--- src/rtl/piezo_tone_seq.sv ---
// piezo_tone_seq
//   Note-table square-wave generator for a piezo buzzer, with octave shift
//   and a tick prescaler. Two play modes:
//     hold     - the tone follows a held key until key_valid drops or a
//                rest key is presented.
//     one-shot - the tone lasts `duration` ticks, then finishes its current
//                high half period and pulses note_done.
//   Note changes and note stops only take effect at half-period boundaries,
//   so the output never produces a runt pulse.
//
// Ports
//   clk        in   system clock, rising edge
//   reset      in   asynchronous active-low reset (0 = reset)
//   key        in   note index 0..13, 14/15 = rest
//   key_valid  in   key/octave/duration/mode are valid
//   mode       in   0 = hold, 1 = one-shot (sampled in IDLE)
//   octave     in   right shift on the table limit, 3 behaves as 2
//   duration   in   one-shot length in ticks
//   piezo      out  square-wave output
//   busy       out  high whenever the sequencer is not IDLE
//   note_done  out  one-cycle pulse when a one-shot note or rest completes
//
// Handshake: the upstream sequencer presents key/octave/duration/mode with
// key_valid while busy is low; the block accepts on that rising edge and
// raises busy. For one-shot notes note_done pulses on the edge that returns
// the block to IDLE, and a key_valid seen on the following edge is accepted
// immediately, so consecutive notes run with no dead tick.
module piezo_tone_seq #(
  parameter int CNT_W    = 16,
  parameter int PRESCALE = 1,
  parameter int DUR_W    = 16
) (
  input  logic             clk,
  input  logic             reset,
  input  logic [3:0]       key,
  input  logic             key_valid,
  input  logic             mode,
  input  logic [1:0]       octave,
  input  logic [DUR_W-1:0] duration,
  output logic             piezo,
  output logic             busy,
  output logic             note_done
);

  localparam int PRE_W = (PRESCALE > 1) ? $clog2(PRESCALE) : 1;

  typedef enum logic [1:0] {
    S_IDLE    = 2'd0,
    S_HOLD    = 2'd1,
    S_ONESHOT = 2'd2,
    S_RELEASE = 2'd3
  } state_t;

  state_t           state;
  logic [PRE_W-1:0] pre;
  logic             tick;
  logic [CNT_W-1:0] cnt;
  logic [CNT_W-1:0] base;
  logic [CNT_W-1:0] lim;
  logic [1:0]       shift;
  logic [3:0]       key_l;
  logic [1:0]       oct_l;
  logic [DUR_W-1:0] dcnt;
  logic             from_os;
  logic             is_rest;
  logic             toggle;
  logic             piezo_nx;

  // Free-running prescaler; tick marks the last cycle of each tick period.
  assign tick = (pre == PRE_W'(PRESCALE - 1));

  always_ff @(posedge clk or negedge reset) begin
    if (!reset) begin
      pre <= '0;
    end else if (tick) begin
      pre <= '0;
    end else begin
      pre <= pre + PRE_W'(1);
    end
  end

  // Half-period limits from the latched key. Rests reuse key 0's limit so
  // that rest timing stays on the same grid as a real note.
  always_comb begin
    base = CNT_W'(1911);
    case (key_l)
      4'd0:    base = CNT_W'(1911);
      4'd1:    base = CNT_W'(1702);
      4'd2:    base = CNT_W'(1516);
      4'd3:    base = CNT_W'(1431);
      4'd4:    base = CNT_W'(1275);
      4'd5:    base = CNT_W'(1136);
      4'd6:    base = CNT_W'(1012);
      4'd7:    base = CNT_W'(955);
      4'd8:    base = CNT_W'(851);
      4'd9:    base = CNT_W'(758);
      4'd10:   base = CNT_W'(715);
      4'd11:   base = CNT_W'(637);
      4'd12:   base = CNT_W'(568);
      4'd13:   base = CNT_W'(506);
      default: base = CNT_W'(1911);
    endcase
    shift = (oct_l == 2'd3) ? 2'd2 : oct_l;
    lim   = base >> shift;
  end

  assign is_rest  = (key_l >= 4'd14);
  assign toggle   = tick && (cnt >= lim);
  assign piezo_nx = is_rest ? 1'b0 : ~piezo;

  always_ff @(posedge clk or negedge reset) begin
    if (!reset) begin
      state     <= S_IDLE;
      cnt       <= '0;
      dcnt      <= '0;
      piezo     <= 1'b0;
      busy      <= 1'b0;
      note_done <= 1'b0;
      key_l     <= '0;
      oct_l     <= '0;
      from_os   <= 1'b0;
    end else begin
      note_done <= 1'b0;

      // Tone counter runs in every active state; state branches below may
      // override cnt/piezo when returning to IDLE.
      if (state != S_IDLE && tick) begin
        if (cnt >= lim) begin
          cnt   <= '0;
          piezo <= piezo_nx;
        end else begin
          cnt <= cnt + CNT_W'(1);
        end
      end

      case (state)
        S_IDLE: begin
          cnt   <= '0;
          piezo <= 1'b0;
          if (key_valid) begin
            if (mode) begin
              key_l   <= key;
              oct_l   <= octave;
              dcnt    <= duration;
              from_os <= 1'b1;
              busy    <= 1'b1;
              state   <= S_ONESHOT;
            end else if (key < 4'd14) begin
              key_l   <= key;
              oct_l   <= octave;
              from_os <= 1'b0;
              busy    <= 1'b1;
              state   <= S_HOLD;
            end
          end
        end

        S_HOLD: begin
          if (!key_valid) begin
            state <= S_RELEASE;
          end else if (toggle) begin
            // New key takes effect for the next half period only.
            if (key >= 4'd14) begin
              state <= S_RELEASE;
            end else begin
              key_l <= key;
              oct_l <= octave;
            end
          end
        end

        S_ONESHOT: begin
          if (dcnt == '0) begin
            // Zero-length note: finish straight away.
            state     <= S_IDLE;
            busy      <= 1'b0;
            note_done <= 1'b1;
            cnt       <= '0;
            piezo     <= 1'b0;
          end else if (tick) begin
            dcnt <= dcnt - DUR_W'(1);
            if (dcnt == DUR_W'(1)) begin
              state <= S_RELEASE;
            end
          end
        end

        S_RELEASE: begin
          // With piezo high, the toggle point is the 1->0 transition.
          if (!piezo || toggle) begin
            state     <= S_IDLE;
            busy      <= 1'b0;
            note_done <= from_os;
            cnt       <= '0;
            piezo     <= 1'b0;
          end
        end

        default: begin
          state <= S_IDLE;
          busy  <= 1'b0;
        end
      endcase
    end
  end

endmodule
--- config.mk ---
export PLATFORM = ihp-sg13g2
export DESIGN_NAME = piezo_tone_seq
export DESIGN_NICKNAME = d
export VERILOG_FILES = /design/src/rtl/piezo_tone_seq.sv
export SDC_FILE = /design/constraint.sdc
export NUM_CORES = 1
export LEC_CHECK = 0
export ABC_AREA = 1
export CORE_AREA = 18 18 130 133
export DETAILED_ROUTE_END_ITERATION = 6
export DIE_AREA = 0 0 148 151
export DONT_BUFFER_PORTS = 1
export GPL_TIMING_DRIVEN = 0
export PLACE_DENSITY = 0.61
export SYNTH_ARGS = -nofsm -noshare
export SYNTH_HDL_FRONTEND = slang
export SYNTH_SLANG_ARGS = --single-unit
export TNS_END_PERCENT = 30
--- constraint.sdc ---
create_clock -name clk -period 1.5 [get_ports clk]
set_clock_uncertainty 0.15 [all_clocks]
set_input_delay 0.3 -clock clk [delete_from_list [all_inputs] [get_ports clk]]
set_output_delay 0.3 -clock clk [all_outputs]
set_load 0.01 [all_outputs]
==> parameters.txt, run 1 <==
Parameter                              Value

Clock network
  Sinks on the clock net ... 39
  Clock buffer count from CTS ... 9
  TritonCTS clock tree ... done
  Root Buffer ... buf_4
  Clock tree buffer depth ... 2
  Clock transition at the register clock pins on the worst setup and hold paths after CTS ... 0.05 ns
  H-Tree Level Count ... 3
  Clock latency on the worst-skew pair ... between 0.2 and 0.25 ns

Detailed routing
  Vias ... around 2.7k
  Total Metal3 wirelength after detailed routing ... 3.87 mm
  Highest signal layer in the routed design ... Metal5
  Average wire per standard cell ... 21.3 um
  DRC violation count after routing ... 0
  DRC marker count from the first detailed-route iteration ... 182
  Initial DRT Pass Iterations ... 4
  Wire length on Metal2 ... 5.46 mm
  Overall routed net length ... 9.70 mm
  Via density ... just under 6
  Metal4 layer wire length in the routed design ... 366 um
  Post-detailed-route count of antenna-violating nets ... 0

Critical path
  Most repeated library cell on the critical path ... nand2_2
  Arrival time worst endpoint ... 1.92 ns
  Largest driver fanout on the critical path ... 8
  Element type at the critical path end ... flop
  Launching element type of the critical path ... flop
  RR Startpoint ... key_l[0]
  Crit path launch ... key_l[0]
  Kind of critical path ... flop to flop
  Number of cells on the critical path ... 19
  Longest individual stage delay on the worst path ... 0.22 ns
  Data required time of the critical path ... 1.46 ns
  Worst reg2reg endpoint ... cnt[1]
  Number of buffers and inverters on the critical path ... 3
  Worst-path cell chain ... buf_1, nand2_2, nand2_2, nand3_1, o21ai_1, nor2_1, a22oi_1, nand2_2, nand2_2, nand2_2, nand2_2, nand2_2, nand2_2, nand4_1, nand2_2, nand2_2, buf_8, buf_16, nor2_2
  Register-to-register path setup slack ... -0.45 ns
  Timing endpoint of the critical path ... cnt[1]
  Slowest stage cell, crit path ... dfrbpq_2
  Delay-heaviest family, CP ... simple AND/OR/NAND/NOR gates
  Count of cells along the worst register-to-register path ... 19

Power
  Power, Total ... 0.00546 W
  PwrDens ... about 940 nW/um^2
  Peak supply drop ... ~8 mV
  Leakage power figure ... approximately 450 nW

Floorplanning
  DIE WIDTH ... 148 um
  Starting Density ... around two fifths
  Die height ... approximately 150 um
  Floorplan die area ... 22300 sq um
  I/O pin total ... 29
  Num rows ... 30
  Tapcells ... 0
  Core box area ... roughly 13000 sq um

Logic synthesis
  Synthesized Nets ... 410
  Average cell area after synthesis ... 12.8 sq um
  Seq/Total Area, Yosys ... between 30% and 40%
  Number of synthesis warnings ... 1
  Cell type contributing the most total cell area after synthesis ... dfrbpq_1
  Top cells by area, synth ... dfrbpq_1 (39%), nand2_1 (9.5%), nor2_1 (7.7%)
  Register bit count reported by yosys ... 39
  Yosys top cell area share ... 38.9%
  Cells after Synth ... 384
  Number of different library cells in the post-synthesis netlist ... 29
  Cell area after synthesis ... 4920 sq um

Run
  Number of max-capacitance violations reported ... 0

Hold path
  Worst min-delay path class ... input port to asynchronous set/reset pin

Global routing
  Number of antenna violations at the first check in global routing ... 0
  GRT Overall Usage ... 6.29%
  Via count of the first global-routing pass ... 2661
  Global-route wire length before repair ... roughly 16 mm
  Pin count of the biggest net entering global routing ... 40
  Remaining Overflow, GRT ... 0

Layout
  Share of layout cells above drive strength 1 ... 22.0%
  Ant diodes ... 0
  Leading cell type in the layout, fill and taps excluded ... nand2_1
  Synth-to-layout area growth ... 17.7%
  Most used cells in the layout excluding fill and tap cells ... nand2_1 (56), buf_1 (48), nor2_1 (44)
  Final-stage net count ... between 400 and 500
  Layout fillers ... 789
  Post-layout utilization of the core ... 45.8%

Timing
  Slew Viols, Final ... 0
  Final number of hold-violating endpoints ... 0
  Count of endpoints failing setup in the final report ... 37
  Crit path time final ... 1.95 ns
  Tightest Pin Transition ... between 0.3 and 0.4 ns
  RSZ-0062 raised after global routing ... yes
  Pins over their fanout limit ... 0
  Fmax ... 0.512 GHz
  Max-slew headroom ... 87.9%
  Part of the cycle the worst path needs ... 130%
  Post-route setup slack ... -0.454 ns
  Final sum of negative setup slack ... -10.39 ns

Run status
  Outcome ... complete, but fails checks
  Failing checks ... negative setup slack

Place
  Final weighted congestion in routability-driven placement ... around 0.50
  Post-DP HPWL ... 6.79 mm
  Port bufs ... 0
[state kept, by name, indices dropped and copies added (netlist names)]
signal and flops:
key_l 4, oct_l 2, state 2, busy 1, note_done 1, from_os 1, piezo 1, cnt 11
dcnt 16
[metrics by stage]
| step | hold WS [ns] | instance area, sq um | setup slack, ns | instances |
|---|---|---|---|---|
| 4_1_cts | 0.00935 | 5680 | -0.413 | 449 |
| 3_3_place_gp | 0.136 | 4930 | -0.433 | 384 |
| 6_report | 0.0187 | 5780 | -0.454 | 455 |
| 5_1_grt | 0.0104 | 5780 | -0.623 | 455 |
| 2_1_floorplan | 0.117 | 4930 | -0.140 | 384 |
| 3_5_place_dp | 0.139 | 4980 | -0.659 | 392 |
[synthesized netlist by cell type (all sizes together)]
cell type	number
inv	48
dfrbpq	39
a22oi	8
mux2	1
nor2	67
a221oi	1
a21oi	29
nor3	7
and2	1
nor4	4
nand4	2
buf	7
xor2	1
nand2	83
o21ai	41
nand3	11
nand2b	8
nor2b	14
xnor2	10
a21o	2
[logic make-up (layout without fill, tap and decap cells)]
| kind of cell | count (synthesis) | count (layout) | synth area share (%) |
|---|---|---|---|
| AND/OR/NAND/NOR | 197 | 197 | 33.9 |
| AO/OA/AOI/OAI | 81 | 81 | 15.5 |
| buffers and inverters | 55 | 126 | 8.16 |
| flip-flops | 39 | 39 | 38.9 |
| XOR/XNOR | 11 | 11 | 3.25 |
| multiplexers | 1 | 1 | 0.369 |
[layer usage]
layer | up-vias | global-route usage [%]
Metal5 | - | 0
Metal4 | 2 | 0
Metal3 | 86 | 8.74
Metal2 | 1178 | 17.6
Metal1 | 1410 | -
[worst min-delay path by stage]
stage / from / slack [ns] / end / cells after the start
2_1_floorplan: dcnt[15] / 0.12 / dcnt[15] / 2
3_3_place_gp: dcnt[15] / 0.14 / dcnt[15] / 2
3_5_place_dp: dcnt[15] / 0.14 / dcnt[15] / 2
4_1_cts: reset / 0.009 / dcnt[2] / 0
5_1_grt: reset / 0.01 / dcnt[5] / 0
6_report: reset / 0.02 / dcnt[5] / 0
[what timing repair did]
item / CTS / global route
pin swaps: 16 / 9
setup endpoints to repair: 38 / 38
setup buffers: 41 / 7
hold buffers: 0 / 1
gates cloned: 0 / 0
gates resized for setup: 42 / 11
hold endpoints to repair: 0 / 6
[layout make-up]
class	count	area [sq um]	share of cell area, %
Sequential cell	39	1920	33.2
Clock inverter	1	5.44	0.0941
Multi-Input combinational cell	290	2710	46.8
Timing Repair Buffer	55	562	9.72
Clock buffer	15	174	3.01
Buffer	7	118	2.04
Inverter	48	299	5.18
[where the power goes]
group | total, W | switching [W] | internal [W]
registers | 0.00215 | 0.000207 | 0.00195
logic | 0.00279 | 0.00156 | 0.00123
clock network | 0.000522 | 0.000255 | 0.000267
Power figures use the tool's default switching activity.
==> inputs of run 2 (changes only) <==
==> config.mk (replaced) <==
export PLATFORM = ihp-sg13g2
export DESIGN_NAME = piezo_tone_seq
export DESIGN_NICKNAME = d
export VERILOG_FILES = /design/src/rtl/piezo_tone_seq.sv
export SDC_FILE = /design/constraint.sdc
export NUM_CORES = 1
export LEC_CHECK = 0
export CORE_AREA = 18 18 121 124
export DETAILED_ROUTE_END_ITERATION = 6
export DIE_AREA = 0 0 139 142
export DONT_BUFFER_PORTS = 1
export GPL_TIMING_DRIVEN = 0
export PLACE_DENSITY = 0.81
export SYNTH_ARGS = -nofsm -noshare
export SYNTH_HDL_FRONTEND = slang
export SYNTH_SLANG_ARGS = --single-unit
export TNS_END_PERCENT = 30
==> run 2 against run 1 <==
The run still ends with negative setup slack unresolved; die area is 12% lower; register-to-register slack worse by 0.28 ns; via count is 39% higher; core utilization is 23 points higher; final cell count is 11% higher; total power is 28% higher; clock power hardly changed; critical path type unchanged; highest routed layer unchanged.
==> parameters.txt, run 2 <==
Parameter                              Value

Critical path
  Largest driver fanout on the critical path ... 5 (-3)
  Launching element type of the critical path ... flop
  Count of cells along the worst register-to-register path ... 14 (-5)
  RR Startpoint ... oct_l[0]
  Arrival time worst endpoint ... 2.19 ns (+0.27 ns)
  Kind of critical path ... flop to flop
  Delay-heaviest family, CP ... compound AO/OA/AOI/OAI gates
  Crit path launch ... oct_l[0]
  Number of buffers and inverters on the critical path ... 4 (+1)
  Element type at the critical path end ... flop
  Longest individual stage delay on the worst path ... 0.24 ns (+0.02 ns)
  Number of cells on the critical path ... 14 (-5)
  Worst reg2reg endpoint ... key_l[0]
  Register-to-register path setup slack ... -0.73 ns (-0.28 ns)
  Worst-path cell chain ... buf_16, buf_16, nor2b_2, o21ai_1, a21oi_2, or4_1, a221oi_1, o21ai_1, a221oi_1, buf_4, nor3_2, o21ai_1, buf_4, mux2_1
  Timing endpoint of the critical path ... key_l[0]
  Slowest stage cell, crit path ... or4_1
  Data required time of the critical path ... 1.46 ns (about the same)
  Most repeated library cell on the critical path ... o21ai_1

Detailed routing
  Vias ... 3719 (+39%)
  DRC marker count from the first detailed-route iteration ... 480 (+160%)
  DRC violation count after routing ... 0 (unchanged)
  Overall routed net length ... 14.5 mm (+49%)
  Via density ... 7.36 (+25%)
  Average wire per standard cell ... 28.7 um (+34%)
  Initial DRT Pass Iterations ... 5 (+1)
  Post-detailed-route count of antenna-violating nets ... 0 (unchanged)

Timing
  Part of the cycle the worst path needs ... 149% (+18 points)
  Crit path time final ... 2.23 ns (+0.277 ns)
  Max-slew headroom ... 90.1% (+2.2 points)
  Slew Viols, Final ... 0 (unchanged)
  Tightest Pin Transition ... 0.248 ns (-0.0562 ns)
  Final sum of negative setup slack ... -18.50 ns (-8.11 ns)
  Worst hold-check slack ... 0.0198 ns (+0.00104 ns)
  Final number of hold-violating endpoints ... 0 (unchanged)
  Fmax ... 0.448 GHz (-12%)
  Pins over their fanout limit ... 0 (unchanged)
  RSZ-0062 raised after global routing ... yes
  Count of endpoints failing setup in the final report ... 38 (+2.7%)
  Post-route setup slack ... -0.731 ns (-0.277 ns)

Global routing
  Remaining Overflow, GRT ... 0 (unchanged)
  Global-route wire length before repair ... 22.5 mm (+41%)
  GRT Overall Usage ... 10.1% (+3.8 points)
  Pin count of the biggest net entering global routing ... 40 (unchanged)
  Number of antenna violations at the first check in global routing ... 0 (unchanged)
  Via count of the first global-routing pass ... 3457 (+30%)

Clock network
  TritonCTS clock tree ... done
  Root Buffer ... buf_4
  Clock tree buffer depth ... 2 (unchanged)
  Clock buffer count from CTS ... 9 (unchanged)
  Clock latency on the worst-skew pair ... 0.23 ns (about the same)
  Clock transition at the register clock pins on the worst setup and hold paths after CTS ... 0.05 ns (about the same)
  Sinks on the clock net ... 39 (unchanged)
  H-Tree Level Count ... 3 (unchanged)

Place
  Port bufs ... 0 (unchanged)
  Post-DP HPWL ... 9.88 mm (+46%)
  Final weighted congestion in routability-driven placement ... 0.489 (-1.3%)
  Standard cell area after detailed placement ... 6120 sq um (+23%)

Layout
  Max FFs per register ... 16 (unchanged)
  Largest Register ... dcnt
  Final Cell Area ... 7170 sq um (+24%)
  Biggest regs ... dcnt: 16 flops, cnt: 11 flops, key_l: 4 flops
  Most used cells in the layout excluding fill and tap cells ... o21ai_1 (66), buf_1 (36), dfrbpq_1 (31)
  Leading cell type in the layout, fill and taps excluded ... o21ai_1
  Share of layout cells above drive strength 1 ... 22.4% (+0.40 points)
  Ant diodes ... 0 (unchanged)
  Final-stage net count ... 526 (+11%)
  Synth-to-layout area growth ... 20.7%
  Post-layout utilization of the core ... 68.4% (+23 points)

Logic synthesis
  Yosys top cell area share ... 32.2% (-6.7 points)
  Simple-gate area share of the yosys netlist ... 27.3% (-6.6 points)
  Cell type contributing the most total cell area after synthesis ... dfrbpq_1
  Dominant combinational cell family by area after synthesis ... simple AND/OR/NAND/NOR gates
  Post-synthesis compound-gate area fraction ... 23.9% (+8.4 points)
  Synthesized Nets ... 463 (+13%)
  Commonest register cell after synthesis ... dfrbpq_1
  Area share of xor/xnor cells in the synthesized design ... 2.69% (-0.56 points)
  Portion of netlist area occupied by mux cells ... 2.44% (+2.1 points)
  Cells after Synth ... 437 (+14%)
  Top cells by area, synth ... dfrbpq_1 (32%), o21ai_1 (10%), nor2_1 (4.8%)
  Leading cell type by number of instances after synthesis ... o21ai_1
  Number of synthesis warnings ... 1 (unchanged)
  Register bit count reported by yosys ... 39 (unchanged)
  List of most frequent post-synthesis cells ... o21ai_1 (66), dfrbpq_1 (39), nor2_1 (39)
  Cell area after synthesis ... 5940 sq um (+21%)
  Number of different library cells in the post-synthesis netlist ... 36 (+24%)
  Average cell area after synthesis ... 13.6 sq um (+6.2%)
  Seq/Total Area, Yosys ... 32.2% (-6.7 points)

Floorplanning
  Die height ... 142 um (-6.0%)
  DIE WIDTH ... 139 um (-6.1%)
  I/O pin total ... 29 (unchanged)
  Starting Density ... 56.6% (+18 points)
  Tapcells ... 0 (unchanged)
  Floorplan die area ... 19700 sq um (-12%)
  Num rows ... 27 (-10%)
  Core box area ... 10500 sq um (-17%)

Power
  Peak supply drop ... 12.5 mV (+60%)
  Leakage power figure ... 266 nW (-41%)
  PwrDens ... 975 nW/um^2 (+3.2%)

Hold path
  Worst min-delay path class ... input port to asynchronous set/reset pin

Run status
  Failing checks ... negative setup slack
  Outcome ... complete, but fails checks

Run
  Number of max-capacitance violations reported ... 0 (unchanged)
-- run 2: changes by cell type after synthesis, sizes merged, moves of 13 or more --
cell    previous run  this run
nand2             83        32
buf                7        37
nor2              67        40
inv               48        22
o21ai             41        66
nor3               7        21
a221oi             1        14
-- run 2: stage by stage --
step | total power, W | setup WS, ns | cells
final | 0.00699 | -0.731 | 505
after global routing | 0.00735 | -0.821 | 505
after CTS | 0.00660 | -0.657 | 494
after detailed placement | 0.00536 | -0.997 | 462
after global placement | 0.00507 | -0.580 | 437
after floorplan | 0.00454 | -0.357 | 437
-- run 2: worst register-to-register path, delay by kind of cell (launching register included) --
| family | cells | stage delay (ns) |
|---|---|---|
| compound gates | 6 | 0.79 |
| buf+inv | 4 | 0.44 |
| flops | 1 | 0.21 |
| mux | 1 | 0.17 |
| simple gates | 3 | 0.36 |
-- run 2: area by class of cell --
| type | count | area, sq um |
|---|---|---|
| fill | 496 | 3310 |
| clock buffer | 15 | 174 |
| inverter | 22 | 122 |
| timing repair buffer | 55 | 797 |
| sequential | 39 | 1930 |
| clock inverter | 1 | 5.44 |
| multi-input combinational | 339 | 3470 |
| buffer | 34 | 680 |
-- run 2: worst min-delay path by stage --
stage	start	cells past startpoint	endpoint	slack [ns]
final	reset	0	dcnt[10]	0.02
after global routing	reset	0	dcnt[11]	0.0006
after floorplan	dcnt[15]	2	dcnt[15]	0.11
after CTS	reset	0	dcnt[8]	0.009
after global placement	dcnt[15]	2	dcnt[15]	0.13
after detailed placement	from_os	2	from_os	0.13
-- run 2: cells by family (layout without fill, tap and decap cells) --
group,after synthesis,count (layout)
simple gates,181,181
compound gates,139,139
buf+inv,59,127
flops,39,39
xor+xnor,11,11
mux,8,8
-- run 2: timing repair --
action,CTS,global route
setup buffers,19,10
hold buffers,0,2
pin swaps,40,20
hold endpoints to repair,0,5
resized for setup,83,25
setup endpoints to repair,38,38
-- run 2: layer usage --
metal / global-route usage (%) / routed length, um / part of all wire (%)
Metal2: 27.4 / 6760 / 47
Metal3: 13.5 / 5610 / 39
Metal4: 1.43 / 1990 / 14
Metal5: 0.0904 / 104 / 0.72
-- run 2: where the power goes --
group          internal [W]  switching, W  total (W)
Clock              0.000267      0.000254   0.000521
Combinational       0.00212       0.00218    0.00431
Sequential          0.00194      0.000221    0.00216
==> inputs of run 3 (changes only) <==
--- a/config.mk
+++ b/config.mk
@@ -10,7 +10,8 @@
 export DIE_AREA = 0 0 139 142
 export DONT_BUFFER_PORTS = 1
 export GPL_TIMING_DRIVEN = 0
-export PLACE_DENSITY = 0.81
+export PLACE_DENSITY = 0.77
+export RECOVER_POWER = 25
 export SYNTH_ARGS = -nofsm -noshare
 export SYNTH_HDL_FRONTEND = slang
 export SYNTH_SLANG_ARGS = --single-unit
==> run 3 against run 2 <==
The flow still finishes with violations (negative setup slack); die area stayed put; core utilization shrank 0.80 points; non-clock buffer count unchanged; critical endpoint is now key_l[2].
==> parameters.txt, run 3 (synthesis gave the netlist of run 2 again) <==
Parameter                              Value

Timing
  Pins over their fanout limit ... 0 (unchanged)
  Part of the cycle the worst path needs ... 147% (-1.3 points)
  RSZ-0062 raised after global routing ... yes
  Fmax ... 0.452 GHz (+0.91%)
  Crit path time final ... 2.21 ns (-0.0202 ns)
  Final number of hold-violating endpoints ... 0 (unchanged)
  Max-slew headroom ... 89.9% (-0.26 points)
  Worst hold-check slack ... 0.0195 ns (-0.000260 ns)
  Tightest Pin Transition ... 0.254 ns (+0.00662 ns)
  Final sum of negative setup slack ... -18.85 ns (-0.348 ns)
  Count of endpoints failing setup in the final report ... 38 (unchanged)
  Slew Viols, Final ... 0 (unchanged)
  Post-route setup slack ... -0.711 ns (+0.0202 ns)

Critical path
  Slowest stage cell, crit path ... a221oi_1
  Element type at the critical path end ... flop
  Worst-path cell chain ... buf_2, buf_4, nor2_1, a221oi_1, o21ai_1, buf_2, o21ai_1, a221oi_1, a221oi_1, buf_4, nor3_2, o21ai_1, buf_4, mux2_1
  Largest driver fanout on the critical path ... 8 (+3)
  Delay-heaviest family, CP ... compound AO/OA/AOI/OAI gates
  Arrival time worst endpoint ... 2.17 ns (-0.02 ns)
  Launching element type of the critical path ... flop
  Kind of critical path ... flop to flop
  Longest individual stage delay on the worst path ... 0.22 ns (-0.02 ns)
  Number of buffers and inverters on the critical path ... 5 (+1)
  Data required time of the critical path ... 1.46 ns (about the same)

Clock network
  Count of hold buffers inserted by post-cts repair ... 0 (unchanged)
  Root Buffer ... buf_4
  Sinks on the clock net ... 39 (unchanged)
  Clock latency on the worst-skew pair ... 0.23 ns (about the same)
  Clock buffer count from CTS ... 9 (unchanged)
  H-Tree Level Count ... 3 (unchanged)
  Clock transition at the register clock pins on the worst setup and hold paths after CTS ... 0.04 ns (about the same)
  Clock tree buffer depth ... 2 (unchanged)
  TritonCTS clock tree ... done

Layout
  Largest Register ... dcnt
  Most used cells in the layout excluding fill and tap cells ... o21ai_1 (66), buf_1 (39), nor2_1 (36)
  Final Cell Area ... 7090 sq um (-1.2%)
  Final-stage net count ... 526 (unchanged)
  Combined area of the multi-input logic cells ... 3440 sq um (-0.79%)
  Leading cell type in the layout, fill and taps excluded ... o21ai_1
  Post-layout utilization of the core ... 67.6% (-0.80 points)
  Max FFs per register ... 16 (unchanged)
  Layout fillers ... 521 (+5.0%)
  Share of layout cells above drive strength 1 ... 20.8% (-1.6 points)
  Biggest regs ... dcnt: 16 flops, cnt: 11 flops, key_l: 4 flops
  Synth-to-layout area growth ... 19.3%
  Ant diodes ... 0 (unchanged)
  Seq. cell area ... 1930 sq um (unchanged)

Run status
  Failing checks ... negative setup slack
  Outcome ... complete, but fails checks

Floorplanning
  Die height ... 142 um (unchanged)
  Num rows ... 27 (unchanged)
  Starting Density ... 56.6% (unchanged)
  I/O pin total ... 29 (unchanged)
  DIE WIDTH ... 139 um (unchanged)
  Tapcells ... 0 (unchanged)
  Core box area ... 10500 sq um (unchanged)
  Floorplan die area ... 19700 sq um (unchanged)

Detailed routing
  DRC marker count from the first detailed-route iteration ... 421 (-12%)
  Via density ... 7.24 (-1.7%)
  Vias ... 3655 (-1.7%)
  Post-detailed-route count of antenna-violating nets ... 0 (unchanged)
  DRC violation count after routing ... 0 (unchanged)
  Overall routed net length ... 14.2 mm (-1.9%)
  Initial DRT Pass Iterations ... 5 (unchanged)
  Average wire per standard cell ... 28.1 um (-1.9%)

Hold path
  Worst min-delay path class ... input port to asynchronous set/reset pin

Global routing
  Via count of the first global-routing pass ... 3343 (-3.3%)
  Remaining Overflow, GRT ... 0 (unchanged)
  Number of antenna violations at the first check in global routing ... 0 (unchanged)
  Pin count of the biggest net entering global routing ... 40 (unchanged)
  GRT Overall Usage ... 9.50% (-0.55 points)
  Global-route wire length before repair ... 21.5 mm (-4.2%)

Place
  Standard cell area after detailed placement ... 6120 sq um (unchanged)
  Final weighted congestion in routability-driven placement ... 0.495 (+1.4%)
  Port bufs ... 0 (unchanged)
  Post-DP HPWL ... 9.49 mm (-4.0%)

Power
  PwrDens ... 983 nW/um^2 (+0.86%)
  Leakage power figure ... 267 nW (+0.14%)
  Power, Total ... 0.00696 W (-0.31%)
  Peak supply drop ... 13.3 mV (+6.6%)

Run
  Number of max-capacitance violations reported ... 0 (unchanged)
[run 3: cell types whose count changed in the layout (fill, tap and decap cells not counted), sizes merged]
cell / change
buf: +2
dlygate4sd3: -2
[run 3: worst paths after layout]
path | slack, ns | startpoint | cells past startpoint | end
worst max-delay path | -0.71 | key_l[2] | 14 | key_l[2]
worst min-delay path | 0.02 | reset | 0 | dcnt[9]
worst max register to register | -0.71 | key_l[2] | 14 | key_l[2]
worst min register to register | 0.15 | from_os | 2 | from_os
max in group asynchronous | 1.15 | reset | 0 | key_l[1]
min in group clk | 0.03 | duration[0] | 2 | dcnt[0]
[run 3: worst reg2reg max path: stages (launching register included)]
cell and delay (ns):
dfrbpq_2 0.20, buf_2 0.10, buf_4 0.13, nor2_1 0.08, a221oi_1 0.22, o21ai_1 0.14, buf_2 0.11, o21ai_1 0.08
a221oi_1 0.06, a221oi_1 0.21, buf_4 0.17, nor3_2 0.04, o21ai_1 0.11, buf_4 0.14, mux2_1 0.17
[run 3: per-stage QoR]
step / cells / worst slack, ns
2_1_floorplan: 437 / -0.357
3_3_place_gp: 437 / -0.615
3_5_place_dp: 462 / -1.05
4_1_cts: 498 / -0.716
5_1_grt: 505 / -0.827
6_report: 505 / -0.711
[run 3: final cells by class]
type                       instances  share of cell area [%]
clock inverter                     1                  0.0768
multi-input combinational        339                    48.5
timing repair buffer              54                    10.5
inverter                          22                    1.74
buffer                            35                    9.53
clock buffer                      15                    2.46
sequential                        39                    27.2
[run 3: repair_timing]
action | 4_1_cts | 5_1_grt
setup buffers | 22 | 7
endpoints found under the setup margin | 38 | 38
pin swaps | 25 | 31
resized for setup | 66 | 36
[run 3: power by group]
part	internal, W	switching, W
combinational	0.00214	0.00216
clock	0.000267	0.000256
sequential	0.00194	0.000202
total	0.00435	0.00261
[run 3: metal layers]
metal,vias up,global-route usage (%),wire (um)
Metal5,-,0,52
Metal4,10,0.583,1650
Metal3,319,12.6,5350
Metal2,1631,27.0,7150
Metal1,1695,-,-
